## config.mk

```make
export PLATFORM = asap7
export DESIGN_NAME = operand_stack
export DESIGN_NICKNAME = d
export VERILOG_FILES = /design/src/rtl/stack_pkg.sv /design/src/rtl/stack_mem.sv /design/src/rtl/operand_stack.sv
export SDC_FILE = /design/constraint.sdc
export NUM_CORES = 1
export LEC_CHECK = 0
export BUFFER_PORTS_ARGS = -buffer_cell BUFx4_ASAP7_75t_R
export CAP_MARGIN = 25
export CORE_MARGIN = 1
export CORE_UTILIZATION = 55
export CORNER = BC
export CTS_CLUSTER_DIAMETER = 10
export CTS_CLUSTER_SIZE = 25
export DETAILED_ROUTE_END_ITERATION = 8
export GPL_ROUTABILITY_DRIVEN = 0
export PLACE_DENSITY = 0.84
export SYNTH_ARGS = -nofsm -noshare
export SYNTH_HDL_FRONTEND = slang
export SYNTH_SLANG_ARGS = --single-unit
```

## constraint.sdc

```tcl
# times in ps, capacitances in fF
create_clock -name clk -period 205 [get_ports clk]
set_input_delay 0 -clock clk [delete_from_list [all_inputs] [get_ports clk]]
set_output_delay 0 -clock clk [all_outputs]
set_load 10 [all_outputs]
```

## src/rtl/stack_pkg.sv

```systemverilog
// Shared defaults for the operand stack: word width, depth and pointer width.
package stack_pkg;

    localparam int STACK_WIDTH = 8;
    localparam int STACK_DEPTH = 16;
    localparam int PTR_W       = $clog2(STACK_DEPTH) + 1;

endpackage

```

## src/rtl/stack_mem.sv

```systemverilog
// Stack storage: one synchronous write port, one asynchronous read port, no reset.
module stack_mem #(
    parameter int WIDTH = 8,
    parameter int DEPTH = 16,
    parameter int AW    = $clog2(DEPTH)
) (
    input  logic             clk,
    input  logic             we_i,
    input  logic [AW-1:0]    waddr_i,
    input  logic [WIDTH-1:0] wdata_i,
    input  logic [AW-1:0]    raddr_i,
    output logic [WIDTH-1:0] rdata_o
);

    logic [WIDTH-1:0] mem_q [DEPTH];

    always_ff @(posedge clk) begin
        if (we_i) begin
            mem_q[waddr_i] <= wdata_i;
        end
    end

    assign rdata_o = mem_q[raddr_i];

endmodule

```

## src/rtl/operand_stack.sv

```systemverilog
// LIFO operand stack: stack pointer, registered read data, sticky error flags and command decode.
module operand_stack
    import stack_pkg::*;
#(
    parameter int WIDTH = STACK_WIDTH,
    parameter int DEPTH = STACK_DEPTH
) (
    input  logic                     clk,
    input  logic                     rst_n,
    input  logic                     push,
    input  logic                     pop,
    input  logic                     tos,
    input  logic [WIDTH-1:0]         dataIn,
    input  logic                     errClr,
    output logic [WIDTH-1:0]         dataOut,
    output logic                     empty,
    output logic                     full,
    output logic [$clog2(DEPTH):0]   count,
    output logic                     overflow,
    output logic                     underflow
);

    localparam int AW = $clog2(DEPTH);
    localparam int PW = AW + 1;
    localparam logic [PW-1:0] FULL_CNT = PW'(DEPTH);
    localparam logic [PW-1:0] ONE      = PW'(1);

    logic [PW-1:0]    sp_q, sp_d;
    logic [WIDTH-1:0] dout_q, dout_d;
    logic             ovf_q, ovf_d;
    logic             udf_q, udf_d;

    logic             is_empty, is_full;
    logic             mem_we;
    logic [AW-1:0]    mem_waddr;
    logic [AW-1:0]    mem_raddr;
    logic [WIDTH-1:0] mem_rdata;
    logic             ovf_set, udf_set;

    assign is_empty  = (sp_q == '0);
    assign is_full   = (sp_q == FULL_CNT);
    // At sp == DEPTH the low bits wrap to 0, so subtracting one still lands on DEPTH-1.
    assign mem_raddr = sp_q[AW-1:0] - AW'(1);

    always_comb begin
        sp_d      = sp_q;
        dout_d    = dout_q;
        mem_we    = 1'b0;
        mem_waddr = sp_q[AW-1:0];
        ovf_set   = 1'b0;
        udf_set   = 1'b0;

        if (pop) begin
            if (is_empty) begin
                udf_set = 1'b1;
                if (push) begin
                    mem_we = 1'b1;
                    sp_d   = sp_q + ONE;
                end
            end else begin
                dout_d = mem_rdata;
                if (push) begin
                    // Replace the top in place; depth is unchanged, so a full stack is fine.
                    mem_we    = 1'b1;
                    mem_waddr = mem_raddr;
                end else begin
                    sp_d = sp_q - ONE;
                end
            end
        end else begin
            if (tos) begin
                if (is_empty) begin
                    udf_set = 1'b1;
                end else begin
                    dout_d = mem_rdata;
                end
            end
            if (push) begin
                if (is_full) begin
                    ovf_set = 1'b1;
                end else begin
                    mem_we = 1'b1;
                    sp_d   = sp_q + ONE;
                end
            end
        end

        ovf_d = ovf_set | (ovf_q & ~errClr);
        udf_d = udf_set | (udf_q & ~errClr);
    end

    always_ff @(posedge clk or negedge rst_n) begin
        if (!rst_n) begin
            sp_q   <= '0;
            dout_q <= '0;
            ovf_q  <= 1'b0;
            udf_q  <= 1'b0;
        end else begin
            sp_q   <= sp_d;
            dout_q <= dout_d;
            ovf_q  <= ovf_d;
            udf_q  <= udf_d;
        end
    end

    stack_mem #(
        .WIDTH (WIDTH),
        .DEPTH (DEPTH),
        .AW    (AW)
    ) u_mem (
        .clk     (clk),
        .we_i    (mem_we),
        .waddr_i (mem_waddr),
        .wdata_i (dataIn),
        .raddr_i (mem_raddr),
        .rdata_o (mem_rdata)
    );

    assign dataOut   = dout_q;
    assign empty     = is_empty;
    assign full      = is_full;
    assign count     = sp_q;
    assign overflow  = ovf_q;
    assign underflow = udf_q;

endmodule
```

* Word-level counts from Yosys, hierarchy flattened
Memories as Yosys holds them, arrays and structs flattened.
Cells that the tools add are included.
** Operators by class
- Eq/ne operators :: 4
- $add $sub $neg :: 3
- Bitwise logic cells :: 5
- Multiplexer cells :: 24
- Reductions and logical operators :: 4
** Operators by type and width (number)
- 5-bit 2-to-1 mux :: 6
- 8-bit 2-to-1 mux :: 3
- 1-bit 2-to-1 mux :: 12
- 4-bit 2-to-1 mux :: 3
- 5-bit by 1-bit adder with 5-bit output (second input constant) :: 1
- 5-bit == test (second input constant) :: 1
- 5-bit zero test :: 1
- 5-bit by 1-bit subtractor with 5-bit output (second input constant) :: 1
- 2-bit != test (second input constant) :: 2
- 4-bit AND reduction :: 1
- 2-bit nonzero test :: 2
- 4-bit by 1-bit subtractor with 4-bit output (second input constant) :: 1
- 3-bit by 2-bit != test with 1-bit output (second input constant) :: 1
- 1-bit AND :: 2
- 1-bit OR :: 2
- 1-bit NOT :: 1
** Word-level totals
- Output and inout port bits :: 17
- Word-level logic and storage cells :: 45
- Input port bits :: 14
- Memories :: 1
- Register bits :: 15
- Memory bits (writable) :: 128
** Memory list
- u_mem.mem_q :: words 16, width 8, rd ports 1, clocked after Yosys merged registers in 0, wr ports 1, RTL line stack_mem.sv:15 : logic [WIDTH-1:0] mem_q [DEPTH];

* Logic depth before layout (Yosys ltp)
- Word-level depth :: 6
- Depth in mapped cells :: 9
- Mapped depth without buffers :: 5

* By module
Synthesis repeated with hierarchy kept, for this count alone.
** Second synthesis, totals
- Cells, all modules :: 815
- Area, all modules :: 105.997 um^2
** By module, submodules not included
- stack_mem :: seq. area each 37.325 um^2, times used 1, cells each 694, area each 90.250 um^2
- operand_stack :: seq. area each 5.686 um^2, times used 1, cells each 121, area each 15.746 um^2

* Worst setup path before layout
Ideal clock, no wire load.
- Path kind :: flip-flop to flip-flop
- From :: register sp_q[3], in the netlist count[3]
- To :: memory u_mem.mem_q[13][6]
- Library setup time :: 15.1 ps
- Data arrival time :: 221.8 ps
- Cell stages (with the launch flop) :: 8
- Path slack :: -31.9 ps
- Required time :: 189.9 ps
- Period minus slack after synthesis :: 236.9 ps
- Path buffers :: 2
- Path through :: DFFASRHQNx1 INVx1 OR5x1 AO22x1 BUFx3 BUFx6f NAND2x1 OA21x2
** Between the ends
- Word-level cells in the longest chain between the ends :: 6
- Elaborated cells on any way between the ends :: 11
- Those cells by class :: add/sub: 1; eq/ne: 1; mux: 8; reduce/logical: 1
** Ends and longest elaborated chain
- start: declaration :: RTL line operand_stack.sv:28 : logic [PW-1:0] sp_q, sp_d;
- start signal: assignment :: RTL line operand_stack.sv:99 : sp_q <= sp_d;
- 5-bit == test :: RTL line operand_stack.sv:41 : assign is_full = (sp_q == FULL_CNT);
- 1-bit 2-to-1 mux :: RTL line operand_stack.sv:79 : if (is_full) begin
- 1-bit 2-to-1 mux :: RTL line operand_stack.sv:78 : if (push) begin
- 1-bit 2-to-1 mux :: RTL line operand_stack.sv:53 : if (pop) begin
- 1-bit 2-to-1 mux :: RTL line stack_mem.sv:18 : if (we_i) begin
- 1-bit 2-to-1 mux (not written as such) :: RTL line stack_mem.sv:19 : mem_q[waddr_i] <= wdata_i;
- end: declaration :: RTL line stack_mem.sv:15
Several ways; a longest one is shown, not always the timed one.

* Worst setup path in the final report
- From :: register sp_q[0], in the netlist count[0]
- To :: register dout_q[2], in the netlist dataOut[2]
** Between the ends
- Word-level cells in the longest chain between the ends :: 5
- Elaborated cells on any way between the ends :: 6
- Those cells by class :: add/sub: 1; mux: 3; reduce/logical: 1; memory: 1
** Ends and longest elaborated chain
- 4-bit by 1-bit subtractor with 4-bit output :: RTL line operand_stack.sv:43 : assign mem_raddr = sp_q[AW-1:0] - AW'(1);
- memory 16 x 8 bit
- 8-bit 2-to-1 mux * :: RTL line operand_stack.sv:54, operand_stack.sv:72
- 8-bit 2-to-1 mux :: RTL line operand_stack.sv:71 : if (tos) begin
- 8-bit 2-to-1 mux * :: RTL line operand_stack.sv:53
- end signal: assignment :: RTL line operand_stack.sv:100 : dout_q <= dout_d;
- end: declaration :: RTL line operand_stack.sv:29 : logic [WIDTH-1:0] dout_q, dout_d;
Every way passes the cells marked *; elsewhere a longest branch is shown, timed or not. The select of a mux whose other input is x is not followed.
A chain may end at the register's enable or synchronous reset.

==> results.tsv <==
metric	value	unit
synthTopCellsByArea	DFFHQNx1, NAND2x1, OA21x2	
ys.warnings.count	1	
min_path_type	primary input to flip-flop	
period_needed	239	ps
critical_path.endpoint	dataOut[2]	
grt-ovfl-total	0	
multi_input_area	56.4	µm²
antennaDiodeCount	0	
worstMarginPinSlew	64.0	ps
dpl.cell_count	891	
grtUsagem4	3.90	%
dr.pass1.iters	4	
total_power	7.59	mW
drtAntennaViolNets	0	
end_kind	flip-flop	
drc	0	
ys_ff_latch	143	
synth_cell_type_count	41	
cts_tree	done	
final-instance-count-excl-fill	1016	
cts_htree_levels	4	
start_util	55.8	%
fin_worst_skew	15.8	ps
synth_area	103	µm²
cp-startpoint	count[0]	
drt_iter0_drc	242	
drive_gt1_share	54.3	%
synth_top_area_share	36.4	%
dieArea	245	µm²
violations	setup timing	
area_growth	27.4	%
core	184	µm²
power_density	58100	mW/mm²
top_level_ports	31	
grt_use_total	12.9	%
avgSynthCellArea	0.139	µm²
regArea	43.0	µm²
rsz0062_at_grt	yes	
wire_per_inst	2.84	µm
r2r-start	count[0]	
synth_most_common_cell	NAND2x1	
cp.arrival	284	ps
cts_sinks	143	
reg2reg_depth	7	
clockBufferDepth	2	
hold_viol	0	
synth_commonest_cells	NAND2x1, DFFHQNx1, OA21x2	
synth_ff_type	DFFHQNx1	
fin_nets	917	
syn-instance-count	737	
vias	8268	
numCtsBuffers	17	
grt_start_max_net_pins	19	
use_m3	26.8	%
leakagePower	86.6	nW
grt_pass1_wl	3920	µm
port_buffers	30	
routed_wl	2880	µm
top_usage_layer	M2	
path_clk_slew	13	ps
grt_pass1_vias	7168	
row_count	50	
die_h	15.7	µm
via_per_inst	8.14	
cp_max_fo	7	
seq_area_frac_synth	41.9	%
relSlewSlack	80.0	%
critPathKind	flip-flop to flip-flop	
finalCritPeriodShare	117	%
die_x	15.7	µm
r2r_end	dataOut[2]	
clk_latency	72	ps
use_m2	27.8	%
hpwl	1550	µm
drv_cap	0	
hold_slack	0.381	ps
yosysTopAreaCell	DFFHQNx1	
r2r_setup_slack	-34	ps
cts-root-buf	BUFx4	
fmax	4180	MHz
worstSetupStartpointType	flip-flop	
cp_data_required_time	250	ps
ir_worst_vdd	14.9	mV
finalSetupViolCount	144	
fillers	642	
status	finished with violations	
synthArstFlopShare	10.5	%
slew_viol_final	0	
fin_ws	-34.2	ps
cell type report:
type / count / share of cell area, %
clock buffer: 24 / 4.05
tap: 100 / 2.23
inverter: 52 / 1.82
sequential: 143 / 32.9
timing repair buffer: 186 / 14.7
multi-input combinational: 488 / 43.2
clock inverter: 8 / 0.558
tie: 15 / 0.502
layout by cell type, fill, tap and decap left out, types with 4 or more instances in the layout:
cell type    netlist  final
DFFHQNx1         128    128
OA21x2           117    117
NAND2x1          137     74
NAND2x2            1     64
BUFx3             18     63
BUFx2             25     51
INVx1             49     47
BUFx6f            10     39
AO21x1            41     38
BUFx4              0     27
AND2x2            22     21
AND3x1            18     17
BUFx10             0     16
OR3x1             17     15
DFFASRHQNx1       15     15
TIEHIx1            1     15
AOI211x1          12     12
AO32x1            11     11
AO221x1           11     11
OA211x2           11     11
AO211x2            6      9
AND4x1             9      8
NOR2x1             8      7
XNOR2x2            7      7
OA222x2            7      7
OA22x2             7      7
OAI22x1            7      7
OR4x1              8      6
OA31x2             5      5
BUFx12f            3      5
INVx2              3      4
OAI21x1            4      4
INVx3              0      4
BUFx4f             1      4
routing by layer:
layer  wire, µm  part of all wire, %
M2          855                   30
M3         1500                   52
M5          129                  4.5
M4          401                   14
M7            0                    0
M6            0                    0
critical path, stage by stage (launching register included):
cell         delay (ps)
DFFASRHQNx1          51
BUFx6f               20
BUFx6f               12
AND3x4               24
XNOR2x2              36
AO21x1               22
AOI211x1             17
OA31x2               23
what timing repair did:
| action | 4_1_cts | 5_1_grt |
|---|---|---|
| pin swaps | 17 | 33 |
| setup endpoints to repair | 99 | 143 |
| setup buffers | 16 | 21 |
| resized for setup | 38 | 74 |
| gates cloned | 10 | 3 |
| hold buffers | 34 | 10 |
| endpoints found under the hold margin | 154 | 37 |
worst min path at each step:
stage                start    endpoint  slack (ps)  depth (start not counted)
detailed placement   rst_n  dataOut[2]           9                          1
CTS                    pop    count[3]         0.3                          5
global placement     rst_n  dataOut[3]           9                          1
global route        errClr   underflow           1                          7
floorplan            rst_n    count[0]         -17                          0
finish              errClr   underflow         0.4                          7
power by group:
part / total (mW) / switching (mW) / internal (mW) / leakage (nW)
sequential: 2.41 / 0.445 / 1.96 / 20.1
clock: 1.23 / 0.470 / 0.765 / 5.68
combinational: 3.95 / 1.85 / 2.10 / 60.9
sequential cells by signal (all words and copies together) (netlist names):
signal / count
u_mem.mem_q: 128
count: 5
dataOut: 8
underflow: 1
overflow: 1
metrics by stage:
step | TNS (ps) | worst slack, ps | cell area [µm²] | util [%]
6_report | -3005 | -34.2 | 131 | 71.1
5_1_grt | -3203 | -34.1 | 131 | 71.1
4_1_cts | -350 | -7.91 | 124 | 67.4
3_5_place_dp | -642 | -11.7 | 111 | 60.4
3_3_place_gp | -355 | -9.10 | 111 | 60.4
2_1_floorplan | -711 | -24.9 | 105 | -
logic make-up (layout without fill, tap and decap cells):
kind of cell	Yosys count	in the layout	share of synthesized area (%)
buf+inv	109	270	7.88
simple gates	229	229	20.2
other cells	1	15	0.0427
compound gates	247	251	28.7
xor+xnor	8	8	1.25
flops	143	143	41.9
(Power assumes the default switching activity.)
